This run uses the ASAP7 PDK with modified .lib files. The gates' delay, capacitance and power values were changed, so the results differ from those of the original ASAP7. The other PDK files (.lef, .gds, wire RC) are unchanged.

**src/rtl/sprite_anim_ctrl.sv**
```systemverilog
// sprite_anim_ctrl: per-character sprite frame sequencer, advancing once per vsync rising edge.
//   Clk       - system clock
//   Reset     - asynchronous active-high reset
//   vsync     - VGA vsync level, synchronous to Clk
//   vel_x     - signed horizontal velocity (two's complement, VEL_W bits)
//   on_ground - character standing on a surface
//   dead      - character killed
//   frame_sel - 0 idle, 1 walk1, 2 walk2, 3 jump, 4 dead, 5 skid
//   flip      - mirror horizontally (facing left)
//   anim_tick - one-cycle pulse on each accepted frame tick
// Optional macro SKID_ANIM_EN adds a one-tick skid frame on walking direction reversal.
module sprite_anim_ctrl #(
    parameter int WALK_DIV   = 8,
    parameter int RUN_THRESH = 4,
    parameter int VEL_W      = 10
) (
    input  logic             Clk,
    input  logic             Reset,
    input  logic             vsync,
    input  logic [VEL_W-1:0] vel_x,
    input  logic             on_ground,
    input  logic             dead,
    output logic [2:0]       frame_sel,
    output logic             flip,
    output logic             anim_tick
);
    localparam int CW = $clog2(WALK_DIV + 1);
`ifdef SKID_ANIM_EN
    typedef enum logic [2:0] {IDLE = 3'd0, WALK1 = 3'd1, WALK2 = 3'd2, JUMP = 3'd3, DEAD = 3'd4, SKID = 3'd5} state_t;
`else
    typedef enum logic [2:0] {IDLE = 3'd0, WALK1 = 3'd1, WALK2 = 3'd2, JUMP = 3'd3, DEAD = 3'd4} state_t;
`endif
    state_t          state_q, state_d;
    logic [CW-1:0]   cnt_q, cnt_d;
    logic            flip_q, flip_d;
    logic            vsync_q, vsync_q2;
    logic            tick, neg, nz, walking, wrap, flip_upd;
    logic [VEL_W:0]  vel_ext, vel_abs;
    logic [CW-1:0]   lim_m1;
    assign tick     = vsync_q & ~vsync_q2;
    assign neg      = vel_x[VEL_W-1];
    assign nz       = |vel_x;
    // one extra bit so the most negative velocity has a representable magnitude
    assign vel_ext  = {vel_x[VEL_W-1], vel_x};
    assign vel_abs  = neg ? -vel_ext : vel_ext;
    assign lim_m1   = (vel_abs < (VEL_W+1)'(RUN_THRESH)) ? CW'(WALK_DIV - 1) : CW'(WALK_DIV / 2 - 1);
    assign walking  = (state_q == WALK1) || (state_q == WALK2);
    // >= also catches a counter left above a freshly shortened run limit
    assign wrap     = cnt_q >= lim_m1;
    assign flip_upd = neg ? 1'b1 : nz ? 1'b0 : flip_q;
    always_comb begin
        state_d = state_q;
        cnt_d   = cnt_q;
        flip_d  = flip_q;
        if (tick) begin
            cnt_d = '0;
            if (dead || state_q == DEAD) begin
                state_d = DEAD;
            end else begin
                flip_d = flip_upd;
                if (!on_ground) state_d = JUMP;
                else if (!nz) state_d = IDLE;
`ifdef SKID_ANIM_EN
                else if (walking && (neg != flip_q)) begin
                    state_d = SKID;
                    flip_d  = flip_q;
                end
`endif
                else if (walking) begin
                    state_d = wrap ? ((state_q == WALK1) ? WALK2 : WALK1) : state_q;
                    cnt_d   = wrap ? '0 : cnt_q + 1'b1;
                end
                else state_d = WALK1;
            end
        end
    end
    always_ff @(posedge Clk or posedge Reset) begin
        if (Reset) begin
            state_q  <= IDLE;
            cnt_q    <= '0;
            flip_q   <= 1'b0;
            vsync_q  <= 1'b0;
            vsync_q2 <= 1'b0;
        end else begin
            state_q  <= state_d;
            cnt_q    <= cnt_d;
            flip_q   <= flip_d;
            vsync_q  <= vsync;
            vsync_q2 <= vsync_q;
        end
    end
    assign frame_sel = state_q;
    assign flip      = flip_q;
    assign anim_tick = tick;
endmodule
```
**config.mk**
```make
export PLATFORM = asap7
export DESIGN_NAME = sprite_anim_ctrl
export DESIGN_NICKNAME = d
export VERILOG_FILES = /design/src/rtl/sprite_anim_ctrl.sv
export SDC_FILE = /design/constraint.sdc
export NUM_CORES = 1
export LEC_CHECK = 0
export ABC_CLOCK_PERIOD_IN_PS = 215
export BC_NLDM_LIB_FILES = /design/modified/asap7sc7p5t_AO_RVT_FF_nldm_211120.lib /design/modified/asap7sc7p5t_INVBUF_RVT_FF_nldm_220122.lib /design/modified/asap7sc7p5t_OA_RVT_FF_nldm_211120.lib /design/modified/asap7sc7p5t_SIMPLE_RVT_FF_nldm_211120.lib /design/modified/asap7sc7p5t_SEQ_RVT_FF_nldm_220123.lib
export BUFFER_PORTS_ARGS = -buffer_cell BUFx2_ASAP7_75t_R
export CORE_UTILIZATION = 49
export CORNER = BC
export DETAILED_ROUTE_END_ITERATION = 8
export MAX_ROUTING_LAYER = M5
export PLACE_DENSITY = 0.74
export SETUP_SLACK_MARGIN = 15.0
export SYNTH_ARGS = -nofsm -noshare
export SYNTH_HDL_FRONTEND = slang
export SYNTH_SLANG_ARGS = --single-unit
```
**constraint.sdc**
```tcl
# times in ps, capacitances in fF
create_clock -name Clk -period 215 [get_ports Clk]
set_input_delay 43 -clock Clk [delete_from_list [all_inputs] [get_ports Clk]]
set_output_delay 43 -clock Clk [all_outputs]
set_load 5 [all_outputs]
```
**asap7_excerpts/config.mk**
```make
# Excerpt of asap7/config.mk
# The design's config.mk overrides what is set with ?=.
export DONT_USE_CELLS          = *x1p*_ASAP7* *xp*_ASAP7*
export DONT_USE_CELLS          += SDF* ICG*
export IO_PLACER_H             ?= M4
export IO_PLACER_V             ?= M5
export MIN_ROUTING_LAYER       ?= M2
export MIN_CLK_ROUTING_LAYER   ?= M4
export MAX_ROUTING_LAYER       ?= M7
```
**asap7_excerpts/tech.lef**
```lef
# Excerpt of asap7/lef/asap7_tech_1x_201209.lef
LAYER M2
  TYPE ROUTING ;
  DIRECTION HORIZONTAL ;
  WIDTH 0.018 ;
  PITCH 0.045 0.036 ;
END M2
LAYER M3
  TYPE ROUTING ;
  DIRECTION VERTICAL ;
  PITCH 0.036 ;
  WIDTH 0.018 ;
END M3
LAYER M4
  TYPE ROUTING ;
  DIRECTION HORIZONTAL ;
  PITCH 0.048 ;
  WIDTH 0.024 ;
END M4
LAYER M5
  TYPE ROUTING ;
  DIRECTION VERTICAL ;
  PITCH 0.048 ;
  WIDTH 0.024 ;
END M5
LAYER M6
  TYPE ROUTING ;
  DIRECTION HORIZONTAL ;
  PITCH 0.064 ;
  WIDTH 0.032 ;
END M6
LAYER M7
  TYPE ROUTING ;
  DIRECTION VERTICAL ;
  PITCH 0.064 ;
  WIDTH 0.032 ;
  TYPE ROUTING ;
  DIRECTION VERTICAL ;
END M7
# Excerpt of asap7/lef/asap7sc7p5t_28_R_1x_220121a.lef
SITE asap7sc7p5t
  CLASS CORE ;
  SIZE 0.054 BY 0.270 ;
END asap7sc7p5t
```
**asap7_excerpts/setRC.tcl**
```tcl
# Excerpt of asap7/setRC.tcl
# kohm/um and fF/um, for estimates until the routed wires are extracted.
set_layer_rc -layer M2 -resistance 4.62311E-02 -capacitance 1.84542E-01
set_layer_rc -layer M3 -resistance 3.63251E-02 -capacitance 1.53955E-01
set_layer_rc -layer M4 -resistance 2.03083E-02 -capacitance 1.89434E-01
set_layer_rc -layer M5 -resistance 1.93005E-02 -capacitance 1.71593E-01
set_layer_rc -layer M6 -resistance 1.18619E-02 -capacitance 1.76146E-01
set_layer_rc -layer M7 -resistance 1.25311E-02 -capacitance 1.47030E-01
set_wire_rc -signal -resistance 3.23151E-02 -capacitance 1.73323E-01
set_wire_rc -clock -resistance 5.13971E-02 -capacitance 1.44549E-01
```
**asap7_excerpts/modified/cells.lib**
```liberty
/* Modified .lib (not the original ASAP7 values) */
/* Excerpt of the modified library that the flow read. Cells: for some kinds of gate, the type with
   the most total area after synthesis (run 1). It also covers part of the worst setup path after
   layout (run 1). Some of that path's arcs have their delay table, with only the index points near
   the path's slews and loads. Where several tables fit an arc's edges, the slowest sets its delay;
   tables that set no delay on this path are left out. Further tables are examples, with their first
   few index points only. All files have the units and conditions of the first. Everything else is
   left out. */
/* /design/modified/asap7sc7p5t_AO_RVT_FF_nldm_211120.lib (modified) */
library (asap7sc7p5t_AO_RVT_FF_nldm_211120) {
  delay_model : table_lookup;
  capacitive_load_unit (1,ff);
  leakage_power_unit : "1pW";
  time_unit : "1ps";
  voltage_unit : "1V";
  input_threshold_pct_fall : 50;
  input_threshold_pct_rise : 50;
  nom_voltage : 0.77;
  output_threshold_pct_fall : 50;
  output_threshold_pct_rise : 50;
  slew_lower_threshold_pct_fall : 10;
  slew_lower_threshold_pct_rise : 10;
  slew_upper_threshold_pct_fall : 90;
  slew_upper_threshold_pct_rise : 90;
  lu_table_template (delay_template_7x7_x1) {
    variable_1 : input_net_transition;
    variable_2 : total_output_net_capacitance;
  }
  cell (AO21x1_ASAP7_75t_R) {
    area : 0.08748;
    leakage_power () {
      value : 42.6479;
    }
    pin (Y) {
      direction : output;
      function : "(A1 * A2) + (B)";
      max_capacitance : 46.08;
    }
    pin (A1) {
      direction : input;
      capacitance : 0.78741;
    }
    pin (A2) {
      direction : input;
      capacitance : 0.8054;
    }
    pin (B) {
      direction : input;
      capacitance : 0.805768;
    }
  }
  cell (AO221x1_ASAP7_75t_R) {
    area : 0.1458;
    pin (Y) {
      direction : output;
      function : "(A1 * A2) + (B1 * B2) + (C)";
      max_capacitance : 46.08;
      timing () {
        related_pin : "C";
        timing_sense : positive_unate;
        timing_type : combinational;
        when : "(A1 * !A2 * B1 * !B2)";
        cell_fall (delay_template_7x7_x1) {
          index_1 ("5, 10");
          index_2 ("0.72, 1.44, 2.88");
          values ( \
            "13.4262, 15.0683, 17.7981", \
            "14.146, 15.794, 18.5222" \
          );
        }
      }
    }
    pin (A1) {
      direction : input;
      capacitance : 0.665985;
    }
    pin (A2) {
      direction : input;
      capacitance : 0.622569;
    }
    pin (B1) {
      direction : input;
      capacitance : 0.724452;
    }
    pin (B2) {
      direction : input;
      capacitance : 0.682734;
    }
    pin (C) {
      direction : input;
      capacitance : 0.678703;
    }
  }
}
/* /design/modified/asap7sc7p5t_INVBUF_RVT_FF_nldm_220122.lib (modified) */
library (asap7sc7p5t_INVBUF_RVT_FF_nldm_211120) {
  lu_table_template (delay_template_7x7_x1) {
    variable_1 : input_net_transition;
    variable_2 : total_output_net_capacitance;
  }
  power_lut_template (power_template_7x7_x1) {
    variable_1 : input_transition_time;
    variable_2 : total_output_net_capacitance;
  }
  cell (BUFx3_ASAP7_75t_R) {
    area : 0.08748;
    pin (Y) {
      direction : output;
      function : "A";
      max_capacitance : 92.16;
      timing () {
        related_pin : "A";
        timing_sense : positive_unate;
        timing_type : combinational;
        cell_fall (delay_template_7x7_x1) {
          index_1 ("10, 20, 40");
          index_2 ("1.44, 2.88, 5.76, 11.52");
          values ( \
            "10.4798, 11.7046, 13.7639, 17.4116", \
            "12.8239, 14.0458, 16.109, 19.7664", \
            "16.3072, 17.6271, 19.7817, 23.5111" \
          );
        }
      }
    }
    pin (A) {
      direction : input;
      capacitance : 0.617227;
    }
  }
  cell (BUFx6f_ASAP7_75t_R) {
    area : 0.1458;
    leakage_power () {
      value : 133.074;
    }
    pin (Y) {
      direction : output;
      function : "A";
      max_capacitance : 184.32;
    }
    pin (A) {
      direction : input;
      capacitance : 1.18651;
    }
  }
  cell (INVx1_ASAP7_75t_R) {
    area : 0.04374;
    leakage_power () {
      value : 31.3116;
    }
    pin (Y) {
      direction : output;
      function : "!A";
      max_capacitance : 46.08;
      timing () {
        related_pin : "A";
        timing_sense : negative_unate;
        timing_type : combinational;
        cell_rise (delay_template_7x7_x1) {
          index_1 ("5, 10, 20");
          index_2 ("0.72, 1.44");
          values ( \
            "3.29476, 4.54755", \
            "4.23236, 5.61434", \
            "5.55926, 7.39494" \
          );
        }
      }
      internal_power () {
        related_pin : "A";
        rise_power (power_template_7x7_x1) {
          index_1 ("5, 10");
          index_2 ("0.72, 1.44");
          values ( \
            "0.196704, 0.202587", \
            "0.189392, 0.192932" \
          );
        }
      }
    }
    pin (A) {
      direction : input;
      capacitance : 0.793111;
    }
  }
}
/* /design/modified/asap7sc7p5t_OA_RVT_FF_nldm_211120.lib (modified) */
library (asap7sc7p5t_OA_RVT_FF_nldm_211120) {
  lu_table_template (delay_template_7x7_x1) {
    variable_1 : input_net_transition;
    variable_2 : total_output_net_capacitance;
  }
  power_lut_template (power_template_7x7_x1) {
    variable_1 : input_transition_time;
    variable_2 : total_output_net_capacitance;
  }
  cell (OA211x2_ASAP7_75t_R) {
    area : 0.11664;
    pin (Y) {
      direction : output;
      function : "(A1 * B * C) + (A2 * B * C)";
      max_capacitance : 92.16;
      timing () {
        related_pin : "B";
        timing_sense : positive_unate;
        timing_type : combinational;
        when : "(A1 * A2 * C)";
        cell_fall (delay_template_7x7_x1) {
          index_1 ("10, 20");
          index_2 ("1.44, 2.88, 5.76, 11.52");
          values ( \
            "28.5122, 31.5316, 36.3444, 44.3933", \
            "31.7963, 34.82, 39.6347, 47.7397" \
          );
        }
      }
    }
    pin (A1) {
      direction : input;
      capacitance : 0.638576;
    }
    pin (A2) {
      direction : input;
      capacitance : 0.673094;
    }
    pin (B) {
      direction : input;
      capacitance : 0.51568;
    }
    pin (C) {
      direction : input;
      capacitance : 0.527768;
    }
  }
  cell (OA21x2_ASAP7_75t_R) {
    area : 0.10206;
    leakage_power () {
      value : 117.209;
    }
    pin (Y) {
      direction : output;
      function : "(A1 * B) + (A2 * B)";
      max_capacitance : 92.16;
      internal_power () {
        related_pin : "B";
        when : "(!A1 * A2)";
        rise_power (power_template_7x7_x1) {
          index_1 ("5, 10");
          index_2 ("1.44, 2.88");
          values ( \
            "0.355971, 0.372445", \
            "0.346298, 0.361678" \
          );
        }
      }
    }
    pin (A1) {
      direction : input;
      capacitance : 0.729661;
    }
    pin (A2) {
      direction : input;
      capacitance : 0.765218;
    }
    pin (B) {
      direction : input;
      capacitance : 0.750859;
    }
  }
}
/* /design/modified/asap7sc7p5t_SIMPLE_RVT_FF_nldm_211120.lib (modified) */
library (asap7sc7p5t_SIMPLE_RVT_FF_nldm_250407) {
  lu_table_template (delay_template_7x7) {
    variable_1 : input_net_transition;
    variable_2 : total_output_net_capacitance;
  }
  cell (AND4x2_ASAP7_75t_R) {
    area : 0.11664;
    cell_leakage_power : 80.8767;
    leakage_power () {
      value : 80.8767;
    }
    pin (Y) {
      direction : output;
      function : "(A * B * C * D)";
      max_capacitance : 92.16;
      timing () {
        related_pin : "D";
        timing_sense : positive_unate;
        timing_type : combinational;
        cell_fall (delay_template_7x7) {
          index_1 ("5, 10");
          index_2 ("1.44, 2.88, 5.76");
          values ( \
            "8.7415, 10.141, 12.5476", \
            "9.84506, 11.2431, 13.6493" \
          );
        }
      }
    }
    pin (A) {
      direction : input;
      capacitance : 0.775081;
    }
    pin (B) {
      direction : input;
      capacitance : 0.724098;
    }
    pin (C) {
      direction : input;
      capacitance : 0.721413;
    }
    pin (D) {
      direction : input;
      capacitance : 0.742336;
    }
  }
  cell (NAND2x1_ASAP7_75t_R) {
    area : 0.08748;
    cell_leakage_power : 34.3207;
    leakage_power () {
      value : 34.3207;
    }
    pin (Y) {
      direction : output;
      function : "(!A) + (!B)";
      max_capacitance : 46.08;
      timing () {
        related_pin : "A";
        timing_sense : negative_unate;
        timing_type : combinational;
        cell_rise (delay_template_7x7) {
          index_1 ("5, 10");
          index_2 ("0.72, 1.44, 2.88");
          values ( \
            "5.27336, 6.6349, 9.28152", \
            "6.38791, 7.75758, 10.4222" \
          );
        }
      }
    }
    pin (A) {
      direction : input;
      capacitance : 1.31636;
    }
    pin (B) {
      direction : input;
      capacitance : 1.31827;
    }
  }
  cell (NOR2x1_ASAP7_75t_R) {
    area : 0.08748;
    cell_leakage_power : 20.6428;
    leakage_power () {
      value : 20.6428;
    }
    pin (Y) {
      direction : output;
      function : "(!A * !B)";
      max_capacitance : 46.08;
      timing () {
        related_pin : "A";
        timing_sense : negative_unate;
        timing_type : combinational;
        cell_rise (delay_template_7x7) {
          index_1 ("5, 10");
          index_2 ("0.72, 1.44");
          values ( \
            "6.38392, 8.16131", \
            "7.53061, 9.36473" \
          );
        }
      }
    }
    pin (A) {
      direction : input;
      capacitance : 1.1657;
    }
    pin (B) {
      direction : input;
      capacitance : 1.18148;
    }
  }
  cell (OR4x1_ASAP7_75t_R) {
    area : 0.10206;
    cell_leakage_power : 53.9492;
    leakage_power () {
      value : 53.9492;
    }
    pin (Y) {
      direction : output;
      function : "(A) + (B) + (C) + (D)";
      max_capacitance : 46.08;
      timing () {
        related_pin : "D";
        timing_sense : positive_unate;
        timing_type : combinational;
        cell_fall (delay_template_7x7) {
          index_1 ("5, 10, 20, 40, 80");
          index_2 ("0.72, 1.44, 2.88");
          values ( \
            "28.2799, 31.4742, 36.6989", \
            "29.1624, 32.3543, 37.5735", \
            "30.8342, 34.0349, 39.2539", \
            "33.4723, 36.7409, 42.0351", \
            "37.2532, 40.6086, 46.035" \
          );
        }
      }
    }
    pin (A) {
      direction : input;
      capacitance : 0.584668;
    }
    pin (B) {
      direction : input;
      capacitance : 0.546144;
    }
    pin (C) {
      direction : input;
      capacitance : 0.544977;
    }
    pin (D) {
      direction : input;
      capacitance : 0.561094;
    }
  }
  cell (TIEHIx1_ASAP7_75t_R) {
    area : 0.04374;
    cell_leakage_power : 0.380532;
    leakage_power () {
      value : 0.380532;
    }
    pin (H) {
      direction : output;
      function : "1";
    }
  }
  cell (XOR2x2_ASAP7_75t_R) {
    area : 0.16038;
    cell_leakage_power : 137.216;
    leakage_power () {
      value : 137.216;
    }
    pin (Y) {
      direction : output;
      function : "(A * !B) + (!A * B)";
      max_capacitance : 92.16;
      timing () {
        related_pin : "A";
        timing_sense : non_unate;
        timing_type : combinational;
        cell_rise (delay_template_7x7) {
          index_1 ("5, 10, 20");
          index_2 ("1.44, 2.88");
          values ( \
            "16.899, 18.7903", \
            "17.9725, 19.8668", \
            "19.8394, 21.7353" \
          );
        }
      }
    }
    pin (A) {
      direction : input;
      capacitance : 1.19499;
    }
    pin (B) {
      direction : input;
      capacitance : 1.29809;
    }
  }
}
/* /design/modified/asap7sc7p5t_SEQ_RVT_FF_nldm_220123.lib (modified) */
library (asap7sc7p5t_SEQ_RVT_FF_nldm_220123) {
  lu_table_template (delay_template_7x7) {
    variable_1 : input_net_transition;
    variable_2 : total_output_net_capacitance;
  }
  power_lut_template (passive_power_template_7x1) {
    variable_1 : input_transition_time;
  }
  cell (DFFASRHQNx1_ASAP7_75t_R) {
    area : 0.37908;
    leakage_power () {
      value : 158.257;
    }
    pin (QN) {
      direction : output;
      function : "IQN";
      max_capacitance : 46.08;
      timing () {
        related_pin : "CLK";
        timing_sense : non_unate;
        timing_type : rising_edge;
        cell_rise (delay_template_7x7) {
          index_1 ("5, 10");
          index_2 ("0.72, 1.44");
          values ( \
            "31.4023, 34.4044", \
            "32.6902, 35.7008" \
          );
        }
      }
    }
    pin (CLK) {
      direction : input;
      capacitance : 0.422648;
      internal_power () {
        when : "(!D * !RESETN * !SETN * !QN)";
        rise_power (passive_power_template_7x1) {
          index_1 ("5, 10");
          values ( \
            "0.39471, 0.388999" \
          );
        }
      }
    }
    pin (D) {
      direction : input;
      capacitance : 0.52368;
    }
    pin (RESETN) {
      direction : input;
      capacitance : 0.674444;
    }
    pin (SETN) {
      direction : input;
      capacitance : 0.978146;
    }
    ff (IQN,IQNN) {
      clear : "!SETN";
      clocked_on : "CLK";
      next_state : "!D";
      preset : "!RESETN";
    }
  }
}
```
(results with the modified .lib)
---- Cells and area after synthesis (run 1), for the excerpt's cell types ----
instances and area
  cell             count  area (um2)
  DFFASRHQNx1      9      3.412
  INVx1            13     0.569
  OA21x2           5      0.510
  AND4x2           3      0.350
  NOR2x1           4      0.350
  OR4x1            3      0.306
  AO21x1           3      0.262
  OA211x2          2      0.233
  NAND2x1          2      0.175
  XOR2x2           1      0.160
  AO221x1          1      0.146
  BUFx6f           1      0.146
  TIEHIx1          1      0.044
  other types (9)  14     1.443
  total            62     8.106

---- Slew, load and delay along the final worst setup path (run 1) ----
Extracted parasitics: loads include the wires, and delays are computed at the effective capacitance, not at the whole load.
start of the path
  path kind ............................... input to register
  input arrival ........................... 43.0 ps
arcs
  cell     timing arc  edges         input wire delay (ps)  input slew (ps)  fanout  load (fF)  arc delay (ps)  output arrival (ps)
  BUFx2    A to Y      fall to fall  0.0                    0.1              2       1.44       8.9             52.0
  OR4x1    D to Y      fall to fall  0.1                    5.3              2       2.33       34.6            86.7
  OR4x1    D to Y      fall to fall  0.2                    20.6             2       1.25       33.2            120.1
  OA211x2  B to Y      fall to fall  0.1                    14.1             5       4.67       35.6            155.9
  BUFx3    A to Y      fall to fall  0.4                    21.2             5       4.25       15.0            171.3
  AND4x2   D to Y      fall to fall  0.3                    8.8              1       1.00       9.1             180.6
  AO221x1  C to Y      fall to fall  0.1                    3.9              1       0.63       13.0            193.8
at the end point
  arrival ................................. 193.9 ps
  data required time ...................... 231.6 ps
  setup slack ............................. 37.7 ps

(results with the modified .lib)
==> results of run 1 <==
[state kept, by name, indices dropped and copies added, names as in the netlist]
signal	count
frame_sel	3
cnt_q	3
vsync_q	1
vsync_q2	1
flip	1
[routing by layer]
metal / up-vias / track usage [%]
M4: 8 / 1.43
M5: 0 / 1.96
M1: 270 / -
M7: - / -
M6: 0 / -
M2: 383 / 13.2
M3: 42 / 11.4
[Yosys cell counts]
cell type / number / area share [%]
DFFASRHQNx1: 9 / 42
AND4x1: 1 / 1.3
TIEHIx1: 1 / 0.54
AND4x2: 3 / 4.3
OR3x1: 2 / 2.2
AND2x2: 2 / 2.2
AO32x1: 1 / 1.4
NAND2x1: 2 / 2.2
OA21x2: 5 / 6.3
BUFx6f: 1 / 1.8
NOR2x1: 4 / 4.3
AND5x1: 1 / 1.4
AO21x1: 3 / 3.2
AND3x1: 2 / 2.2
AO221x1: 1 / 1.8
AOI21x1: 2 / 2.9
XOR2x2: 1 / 2.0
OR4x1: 3 / 3.8
AO21x2: 2 / 2.5
OA211x2: 2 / 2.9
INVx1: 13 / 7.0
OAI22x1: 1 / 1.8
[final timing paths]
kind / to / slack, ps / cells after the start
setup / recovery: cnt_q[2] / 38 / 7
hold / removal: vsync_q / 21 / 1
setup reg to reg: cnt_q[2] / 49 / 6
hold reg to reg: vsync_q2 / 27 / 1
max in group asynchronous: frame_sel[1] / 181 / 2
min in group asynchronous: vsync_q2 / 25 / 2
[power by group]
group          leakage [nW]  switching, W  internal [W]  total (W)
combinational          3.34    0.00000924    0.00000956  0.0000188
clock                0.0887     0.0000187     0.0000375  0.0000562
sequential            0.800   0.000000307     0.0000479  0.0000482
[per-stage QoR]
stage          utilization, %  area, sq um  setup WS (ps)
2_1_floorplan               -         8.46           19.8
3_3_place_gp             70.8         10.7           19.0
3_5_place_dp             70.8         10.7           17.6
4_1_cts                  72.7         11.0           37.8
5_1_grt                  72.7         11.0           34.2
6_report                 72.7         11.0           37.7
[cell type report]
| class | count | area [sq um] | area share (%) |
|---|---|---|---|
| Tie cell | 9 | 0.394 | 3.59 |
| Clock buffer | 4 | 0.292 | 2.66 |
| Tap cell | 28 | 0.816 | 7.44 |
| Timing Repair Buffer | 21 | 1.56 | 14.2 |
| Sequential cell | 9 | 3.41 | 31.1 |
| Inverter | 13 | 0.569 | 5.18 |
| Multi-Input combinational cell | 38 | 3.94 | 35.9 |
[cells by family after synthesis]
kind of cell,share of synthesized area [%]
other,0.540
XOR/XNOR,1.98
flip-flops,42.1
AO/OA/AOI/OAI,22.8
AND/OR/NAND/NOR,23.7
buffers and inverters,8.81
[critical path: stages]
cell and delay (ps):
BUFx2 9, OR4x1 35, OR4x1 33, OA211x2 36
BUFx3 15, AND4x2 9, AO221x1 13
[cell usage in the layout, fill, tap and decap left out, drive strengths merged]
| master | instances |
|---|---|
| NOR2 | 4 |
| XOR2 | 1 |
| OR3 | 2 |
| TIEHI | 9 |
| AO221 | 1 |
| OAI22 | 1 |
| OA211 | 2 |
| AO21 | 5 |
| DFFASRHQN | 9 |
| OA21 | 5 |
| OR4 | 3 |
| BUF | 25 |
| INV | 13 |
| AND3 | 2 |
| AND5 | 1 |
| AND2 | 2 |
| AO32 | 1 |
| AND4 | 4 |
| NAND2 | 2 |
| AOI21 | 2 |
==> flow_metrics.env, run 1 <==
export IMPL_outcome="finished, final reports clean"
export IMPL_tns_ps=0
export IMPL_place_congestion=0.554
export IMPL_hold_start="vsync"
export IMPL_maxCapViolCount=0
export IMPL_grt_ovfl_total=0
export IMPL_dp_cells=118
export IMPL_period_needed_ps=177
export IMPL_drt_iter0_drc=12
export IMPL_fp_dieW_um=6.07
export IMPL_crit_path_max_fanout=5
export IMPL_fin_nets=110
export IMPL_post_dp_hpwl_um=137
export IMPL_drc_errors=0
export IMPL_avgSynthCellArea_sq_um=0.131
export IMPL_htreeDepth=1
export IMPL_ir_drop_mv=1.99
export IMPL_power_density_nw_per_um2=11200
export IMPL_drt_m2_wl_um=65
export IMPL_endpoint_kind="flip-flop"
export IMPL_cts_hold_buf=0
export IMPL_first_global_vias=665
export IMPL_slew_headroom_pct=89.3
export IMPL_ios=20
export IMPL_die_area_sq_um=36.8
export IMPL_rows=14
export IMPL_layout_drive_gt1_share_pct=42.6
export IMPL_grtUsageTotal_pct=7.53
export IMPL_yosysSeqAreaShare_pct=42.1
export IMPL_wl_m3_um=74
export IMPL_final_period_utilization_pct=82.5
export IMPL_rr_startpoint="frame_sel[1]"
export IMPL_grt_pass1_wl_um=269
export IMPL_ant_nets=0
export IMPL_hold_path_class="in -> reg"
export IMPL_synth_seq_cells=9
export IMPL_rsz0062_at_grt="false"
export IMPL_io_buffers=19
export IMPL_hold_slack_ps=20.7
export IMPL_dr_wl_m4_um=17
export IMPL_dr_max_layer_used="M5"
export IMPL_dr_pass1_iters=2
export IMPL_leakage_nw=4.23
export IMPL_coreArea_sq_um=15.1
export IMPL_setup_viol=0
export IMPL_clk_path_buf_depth=2
export IMPL_worst_pin_slew_ps=34.1
export IMPL_antenna_cells=0
export IMPL_fmax_mhz=5640
export IMPL_syn_cell_area_sq_um=8.11
export IMPL_grt_start_max_net_pins=10
export IMPL_cp_start_kind="input pin"
export IMPL_stdcell_count=122
export IMPL_finalPower_w=0.000123
export IMPL_root_buffer="BUFx2"
export IMPL_critPathKind="in -> reg"
export IMPL_vias=703
export IMPL_hold_viol=0
export IMPL_ys_types=22
export IMPL_post_cts_setup_buffer_count=0
export IMPL_post_cts_resized=0
export IMPL_numCtsBuffers=3
export IMPL_nFillCells=87
export IMPL_clock_latency_ps=20
export IMPL_chipHeight_um=6.07
export IMPL_cts_sinks=9
export IMPL_startpoint="vel_x[3]"
export IMPL_critPathRequiredTime_ps=232
export IMPL_path_clk_slew_ps=9
export IMPL_slew_viol_final=0
export IMPL_routedWlPerCell_um=1.33
export IMPL_start_util_pct=53.7
export IMPL_vias_per_cell=5.76
export IMPL_syn_inst=62
export IMPL_drt_total_wl_um=162
export IMPL_synth_warning_count=1
export IMPL_syn_to_final_growth_pct=35.4
export IMPL_cts_tree="done"
export IMPL_cp_arrival_ps=194
export IMPL_fin_skew_ps=0.980
No activity file was read; power rests on OpenSTA's default activity.
==> inputs of run 2 (changes only) <==
--- a/config.mk
+++ b/config.mk
@@ -5,14 +5,15 @@
 export SDC_FILE = /design/constraint.sdc
 export NUM_CORES = 1
 export LEC_CHECK = 0
-export ABC_CLOCK_PERIOD_IN_PS = 215
+export ABC_AREA = 1
+export ABC_CLOCK_PERIOD_IN_PS = 145
 export BC_NLDM_LIB_FILES = /design/modified/asap7sc7p5t_AO_RVT_FF_nldm_211120.lib /design/modified/asap7sc7p5t_INVBUF_RVT_FF_nldm_220122.lib /design/modified/asap7sc7p5t_OA_RVT_FF_nldm_211120.lib /design/modified/asap7sc7p5t_SIMPLE_RVT_FF_nldm_211120.lib /design/modified/asap7sc7p5t_SEQ_RVT_FF_nldm_220123.lib
 export BUFFER_PORTS_ARGS = -buffer_cell BUFx2_ASAP7_75t_R
-export CORE_UTILIZATION = 49
+export CORE_UTILIZATION = 46
 export CORNER = BC
 export DETAILED_ROUTE_END_ITERATION = 8
 export MAX_ROUTING_LAYER = M5
-export PLACE_DENSITY = 0.74
+export PLACE_DENSITY = 0.72
 export SETUP_SLACK_MARGIN = 15.0
 export SYNTH_ARGS = -nofsm -noshare
 export SYNTH_HDL_FRONTEND = slang
==> constraint.sdc (replaced) <==
# times in ps, capacitances in fF
create_clock -name Clk -period 145 [get_ports Clk]
set_input_delay 29 -clock Clk [delete_from_list [all_inputs] [get_ports Clk]]
set_output_delay 29 -clock Clk [all_outputs]
set_load 5 [all_outputs]
(results with the modified .lib)
==> run 2 against run 1 <==
Non-clock buffer count up 4; flip-flop and latch count stayed put; cell count grew 18%; clock-buffer cell count unchanged; design area is 15% higher; register-to-register slack worse by 30 ps; synthesized area up 13%; first-iteration DRC count decreased by 100%; combinational power grew to 11 times the previous value; sequential share of layout area down 4.0 points; largest cell class unchanged; highest routed layer unchanged.
==> flow_metrics.env, run 2 <==
export IMPL_period_needed_ps=126
export IMPL_root_buffer="BUFx2"
export IMPL_htreeDepth=1
export IMPL_synth_area_leaders="DFFASRHQNx1 37%, NAND2x1 12%, AOI21x1 10%"
export IMPL_rsz0062_at_grt="false"
export IMPL_critPathKind="reg -> reg"
export IMPL_leakage_nw=4.14
export IMPL_yosysSeqAreaShare_pct=37.4
export IMPL_ios=20
export IMPL_avgSynthCellArea_sq_um=0.122
export IMPL_grt_pass1_wl_um=303
export IMPL_synth_seq_cells=9
export IMPL_coreArea_sq_um=19.1
export IMPL_drt_iter0_drc=0
export IMPL_slowest_delay_ps=44
export IMPL_vias=721
export IMPL_syn_inst=75
export IMPL_layout_drive_gt1_share_pct=37.5
export IMPL_fp_dieW_um=6.45
export IMPL_regArea_sq_um=3.41
export IMPL_critPathRequiredTime_ps=154
export IMPL_slew_headroom_pct=90.2
export IMPL_grt_ovfl_total=0
export IMPL_maxCapViolCount=0
export IMPL_outcome="finished, final reports clean"
export IMPL_final_period_utilization_pct=86.9
export IMPL_clock_latency_ps=21
export IMPL_crit_path_max_fanout=5
export IMPL_fin_skew_ps=1.23
export IMPL_ys_types=18
export IMPL_synth_xor_area_share_pct=1.76
export IMPL_drc_errors=0
export IMPL_routedWlPerCell_um=1.15
export IMPL_post_dp_hpwl_um=142
export IMPL_clk_path_buf_depth=2
export IMPL_synth_top_area_share_pct=37.4
export IMPL_setup_viol=0
export IMPL_fin_nets=128
export IMPL_chipHeight_um=6.45
export IMPL_synth_comb_area_leader="simple AND/OR/NAND/NOR gates"
export IMPL_fmax_mhz=7930
export IMPL_cp_arrival_ps=135
export IMPL_synthTopCellsByCount="13 x INVx1, 13 x NAND2x1, 9 x DFFASRHQNx1"
export IMPL_syn_to_final_growth_pct=38.2
export IMPL_nFillCells=120
export IMPL_cts_sinks=9
export IMPL_ant_nets=0
export IMPL_synth_warning_count=1
export IMPL_slew_viol_final=0
export IMPL_tns_ps=0
export IMPL_hold_slack_ps=6.44
export IMPL_synthSimpleGateAreaFrac_pct=33.1
export IMPL_grtUsageTotal_pct=7.55
export IMPL_worst_pin_slew_ps=31.5
export IMPL_endpoint_kind="flip-flop"
export IMPL_hold_path_class="in -> reg"
export IMPL_cts_hold_buf=0
export IMPL_synth_area_leader_cell="DFFASRHQNx1"
export IMPL_path_clk_slew_ps=9
export IMPL_synth_compound_area_share_pct=18.2
export IMPL_critPathSlowestCell="DFFASRHQNx1"
export IMPL_async_flop_share_pct=100
export IMPL_vias_per_cell=5.01
export IMPL_numCtsBuffers=3
export IMPL_placed_area_sq_um=11.9
export IMPL_stdcell_area_sq_um=12.6
export IMPL_cts_tree="done"
export IMPL_first_global_vias=735
export IMPL_hold_viol=0
export IMPL_dr_pass1_iters=1
export IMPL_power_density_nw_per_um2=32800
export IMPL_ys_flop_type="DFFASRHQNx1"
export IMPL_post_cts_resized=0
export IMPL_final_cell_mix="23 x BUFx2, 13 x INVx1, 13 x NAND2x1, 9 x DFFASRHQNx1, 9 x TIEHIx1"
export IMPL_start_util_pct=47.7
export IMPL_die_area_sq_um=41.7
export IMPL_drt_total_wl_um=166
export IMPL_path_cells="INVx2 -> AOI21x1 -> AND2x2 -> NAND2x1 -> AOI21x1 -> AOI21x1 -> INVx4 -> AND3x2"
export IMPL_ir_drop_mv=12.2
export IMPL_rows=16
export IMPL_io_buffers=19
export IMPL_multiInputGateArea_sq_um=4.84
export IMPL_cp_start_kind="flip-flop"
export IMPL_final_common_cell="BUFx2"
export IMPL_place_congestion=0.506
export IMPL_antenna_cells=0
export IMPL_grt_start_max_net_pins=10
export IMPL_synth_fa_ha_area_share_pct=0
export IMPL_syn_cell_area_sq_um=9.13
export IMPL_path_common_cell="AOI21x1"
run 2: changes by cell type in the layout (fill, tap and decap cells not counted), moves of 2 or more:
cell	before	now
OR3x1	2	0
AND4x2	3	0
OR4x1	3	0
AO21x2	2	0
OA211x2	2	0
AOI21x1	2	8
BUFx3	2	6
OA21x2	5	0
NOR2x1	4	7
NAND2x1	2	13
AO21x1	3	5
AND2x2	2	5
INVx2	0	3
run 2: cell type report:
class                      count  share of cell area, %
timing repair buffer          25                   15.1
tie                            9                   3.12
sequential                     9                   27.1
inverter                      17                   6.59
multi-input combinational     48                   38.4
clock buffer                   4                   2.31
tap                           32                   7.40
run 2: metrics by stage:
step | utilization, % | cells | power (W) | worst slack [ps]
after floorplan | - | 83 | 0.000269 | 16.4
after global placement | 62.1 | 135 | 0.000312 | 16.8
after detailed placement | 62.1 | 135 | 0.000313 | 16.5
after CTS | 64.6 | 141 | 0.000407 | 16.7
after global routing | 65.9 | 144 | 0.000430 | 15.1
final | 65.9 | 144 | 0.000414 | 19.0
run 2: routing by layer:
metal	track usage [%]	share of wire, %	wire length, um	vias up
M2	10.6	39	64	376
M4	2.02	4.2	7	14
M1	-	-	-	295
M6	-	0	0	0
M3	12.3	51	84	36
M5	3.31	6.0	10	0
M7	-	0	0	-
run 2: path summary, 6_finish.rpt:
path | from | endpoint | slack (ps) | cells past startpoint
max reg2reg | frame_sel[0] | cnt_q[0] | 19 | 8
min in group asynchronous | Reset | frame_sel[2] | 11 | 2
min | vsync | vsync_q | 6 | 1
max in group asynchronous | Reset | flip | 124 | 2
max | frame_sel[0] | cnt_q[0] | 19 | 8
min reg2reg | vsync_q | vsync_q2 | 28 | 1
run 2: power by group:
group          leakage [nW]  internal [W]  switching [W]
clock network        0.0887     0.0000556      0.0000277
logic                  3.21      0.000100       0.000102
registers             0.843      0.000114      0.0000141
total                  4.14      0.000270       0.000144
run 2: repair_timing:
| action | 4_1_cts | 5_1_grt |
|---|---|---|
| pin swaps | 0 | 1 |
| endpoints found under the setup margin | 1 | 3 |
| setup buffers | 2 | 3 |
run 2: kinds of logic after synthesis:
logic type | count (synthesis)
AO/OA/AOI/OAI | 15
AND/OR/NAND/NOR | 32
flip-flops | 9
XOR/XNOR | 1
buffers and inverters | 17
other | 1
run 2: critical path, delay by kind of cell (launching register included):
family / cells / cell delay, ps
simple gates: 3 / 27
flops: 1 / 44
compound gates: 3 / 23
buf+inv: 2 / 17
==> inputs of run 3 (changes only) <==
--- a/config.mk
+++ b/config.mk
@@ -5,11 +5,10 @@
 export SDC_FILE = /design/constraint.sdc
 export NUM_CORES = 1
 export LEC_CHECK = 0
-export ABC_AREA = 1
 export ABC_CLOCK_PERIOD_IN_PS = 145
 export BC_NLDM_LIB_FILES = /design/modified/asap7sc7p5t_AO_RVT_FF_nldm_211120.lib /design/modified/asap7sc7p5t_INVBUF_RVT_FF_nldm_220122.lib /design/modified/asap7sc7p5t_OA_RVT_FF_nldm_211120.lib /design/modified/asap7sc7p5t_SIMPLE_RVT_FF_nldm_211120.lib /design/modified/asap7sc7p5t_SEQ_RVT_FF_nldm_220123.lib
 export BUFFER_PORTS_ARGS = -buffer_cell BUFx2_ASAP7_75t_R
-export CORE_UTILIZATION = 46
+export CORE_UTILIZATION = 45
 export CORNER = BC
 export DETAILED_ROUTE_END_ITERATION = 8
 export MAX_ROUTING_LAYER = M5
(results with the modified .lib)
==> run 3 against run 2 <==
The flow now finishes with violations (negative setup slack); first-iteration DRC count is 7 higher; non-clock buffer count rose by 16; largest power group is now the clock network; register-to-register slack worse by 27 ps.
==> flow_metrics.env, run 3 (same netlist as run 1, synthesis figures left out) <==
export IMPL_slew_viol_final=0
export IMPL_wl_m3_um=111
export IMPL_grt_start_max_net_pins=10
export IMPL_vias_per_cell=5.43
export IMPL_cts_sinks=9
export IMPL_combPwrFrac_pct=16.9
export IMPL_outcome="finished with violations"
export IMPL_violations="negative setup slack"
export IMPL_critPathKind="in -> reg"
export IMPL_worst_pin_slew_ps=34.3
export IMPL_stdcell_area_sq_um=13.6
export IMPL_final_period_utilization_pct=106
export IMPL_grt_ovfl_total=0
export IMPL_place_congestion=0.559
export IMPL_placed_area_sq_um=12.1
export IMPL_leakage_nw=6.12
export IMPL_period_needed_ps=154
export IMPL_root_buffer="BUFx2"
export IMPL_critPathBufInv=1
export IMPL_io_buffers=19
export IMPL_cp_start_kind="input pin"
export IMPL_hold_viol=0
export IMPL_start_util_pct=47.5
export IMPL_crit_path_max_fanout=5
export IMPL_cp_arrival_ps=164
export IMPL_dr_wl_m4_um=17
export IMPL_fin_nets=130
export IMPL_drc_errors=0
export IMPL_path_cells="BUFx6f -> OR4x1 -> OR4x1 -> OA211x2 -> OA21x2 -> AOI21x1"
export IMPL_maxCapViolCount=0
export IMPL_power_frac_seq_pct=27.2
export IMPL_vias=782
export IMPL_fmax_mhz=6500
export IMPL_pre_cts_ws_ps=-34.2
export IMPL_fp_dieW_um=6.24
export IMPL_fin_skew_ps=0.983
export IMPL_die_area_sq_um=39.0
export IMPL_layout_drive_gt1_share_pct=55.3
export IMPL_ios=20
export IMPL_chipHeight_um=6.24
export IMPL_grt_pass1_wl_um=335
export IMPL_coreArea_sq_um=17.1
export IMPL_antenna_cells=0
export IMPL_fin_ws_ps=-8.80
export IMPL_clock_latency_ps=21
export IMPL_clk_path_buf_depth=2
export IMPL_cts_hold_buf=0
export IMPL_rows=15
export IMPL_power_density_nw_per_um2=19300
export IMPL_path_common_cell="OR4x1"
export IMPL_drt_m2_wl_um=63
export IMPL_slew_headroom_pct=89.3
export IMPL_p_switching_w=0.0000512
export IMPL_ant_nets=0
export IMPL_htreeDepth=1
export IMPL_clockPowerShare_pct=55.9
export IMPL_critPathSlowestCell="OA211x2"
export IMPL_endpoint_kind="flip-flop"
export IMPL_hold_path_class="in -> reg"
export IMPL_cts_tree="done"
export IMPL_internal_power_w=0.000212
export IMPL_p_sw_share_pct=19.5
export IMPL_drt_iter0_drc=7
export IMPL_syn_to_final_growth_pct=67.8
export IMPL_setup_viol=6
export IMPL_final_common_cell="BUFx3"
export IMPL_critPathRequiredTime_ps=155
export IMPL_critical_path_top_delay_family="compound AO/OA/AOI/OAI gates"
export IMPL_slowest_delay_ps=37
export IMPL_hold_slack_ps=5.15
export IMPL_first_global_vias=808
export IMPL_post_dp_hpwl_um=152
export IMPL_ir_drop_mv=6.97
export IMPL_routedWlPerCell_um=1.46
export IMPL_final_cell_mix="21 x BUFx3, 15 x BUFx2, 12 x INVx1, 9 x DFFASRHQNx1, 9 x TIEHIx1"
export IMPL_drt_total_wl_um=210
export IMPL_rsz0062_at_grt="true"
export IMPL_path_clk_slew_ps=11
export IMPL_finalPower_w=0.000263
export IMPL_grtUsageTotal_pct=9.61
export IMPL_dr_pass1_iters=2
export IMPL_numCtsBuffers=3
run 3: cell types whose count changed in the layout (fill, tap and decap cells not counted), sizes merged, moves of 3 or more:
cell and delta:
AOI21 -6, OR4 +3, BUF +16, NOR2 -3, AND2 -3, OA21 +5
INV -4, NAND2 -12
run 3: cell type report:
cell class              instances  area, sq um
clock buffers                   4        0.452
multi-input cells              38         4.01
flip-flops and latches          9         3.41
inverters                      13        0.583
well taps                      30        0.875
repair buffers                 41         3.88
tie cells                       9        0.394
fillers                        78         3.46
run 3: path summary, 6_finish.rpt:
path / start / end / slack [ps] / depth (start not counted)
worst max-delay path: vel_x[2] / frame_sel[2] / -9 / 6
worst min-delay path: vsync / vsync_q / 5 / 1
worst max register to register: frame_sel[1] / cnt_q[2] / -8 / 6
worst min register to register: vsync_q / vsync_q2 / 30 / 1
max in group asynchronous: Reset / flip / 125 / 2
min in group asynchronous: Reset / vsync_q / 11 / 2
run 3: worst register-to-register path, delay by kind of cell (launching register included):
family / cells / stage delay [ps]
flip-flops: 1 / 38
AO/OA/AOI/OAI: 2 / 38
AND/OR/NAND/NOR: 2 / 32
XOR/XNOR: 1 / 20
buffers and inverters: 1 / 13
run 3: power by group through the flow:
stage | sequential [W] | combinational (W) | clock, W
2_1_floorplan | 0.0000727 | 0.0000123 | 0
3_3_place_gp | 0.0000727 | 0.0000343 | 0
3_5_place_dp | 0.0000727 | 0.0000347 | 0
4_1_cts | 0.0000716 | 0.0000439 | 0.000146
5_1_grt | 0.0000715 | 0.0000457 | 0.000149
6_report | 0.0000715 | 0.0000444 | 0.000147
run 3: metal layers:
| layer | track usage [%] | share of wire (%) | vias up |
|---|---|---|---|
| M4 | 3.24 | 8.1 | 18 |
| M5 | 3.21 | 8.6 | 0 |
| M2 | 12.3 | 30 | 415 |
| M1 | - | - | 310 |
| M3 | 17.0 | 53 | 39 |
| M6 | - | 0 | 0 |
| M7 | - | 0 | - |
run 3: timing repair:
action                                  4_1_cts  5_1_grt
pin swaps                                    11        4
setup buffers                                 3        2
endpoints found under the setup margin        7        6
resized for setup                            18        4
run 3: metrics by stage:
step	TNS (ps)	cells	util, %
4_1_cts	-38.7	142	78.1
3_5_place_dp	-186	135	70.7
2_1_floorplan	-170	70	-
5_1_grt	-53.6	144	79.7
3_3_place_gp	-175	135	70.7
6_report	-39.7	144	79.7
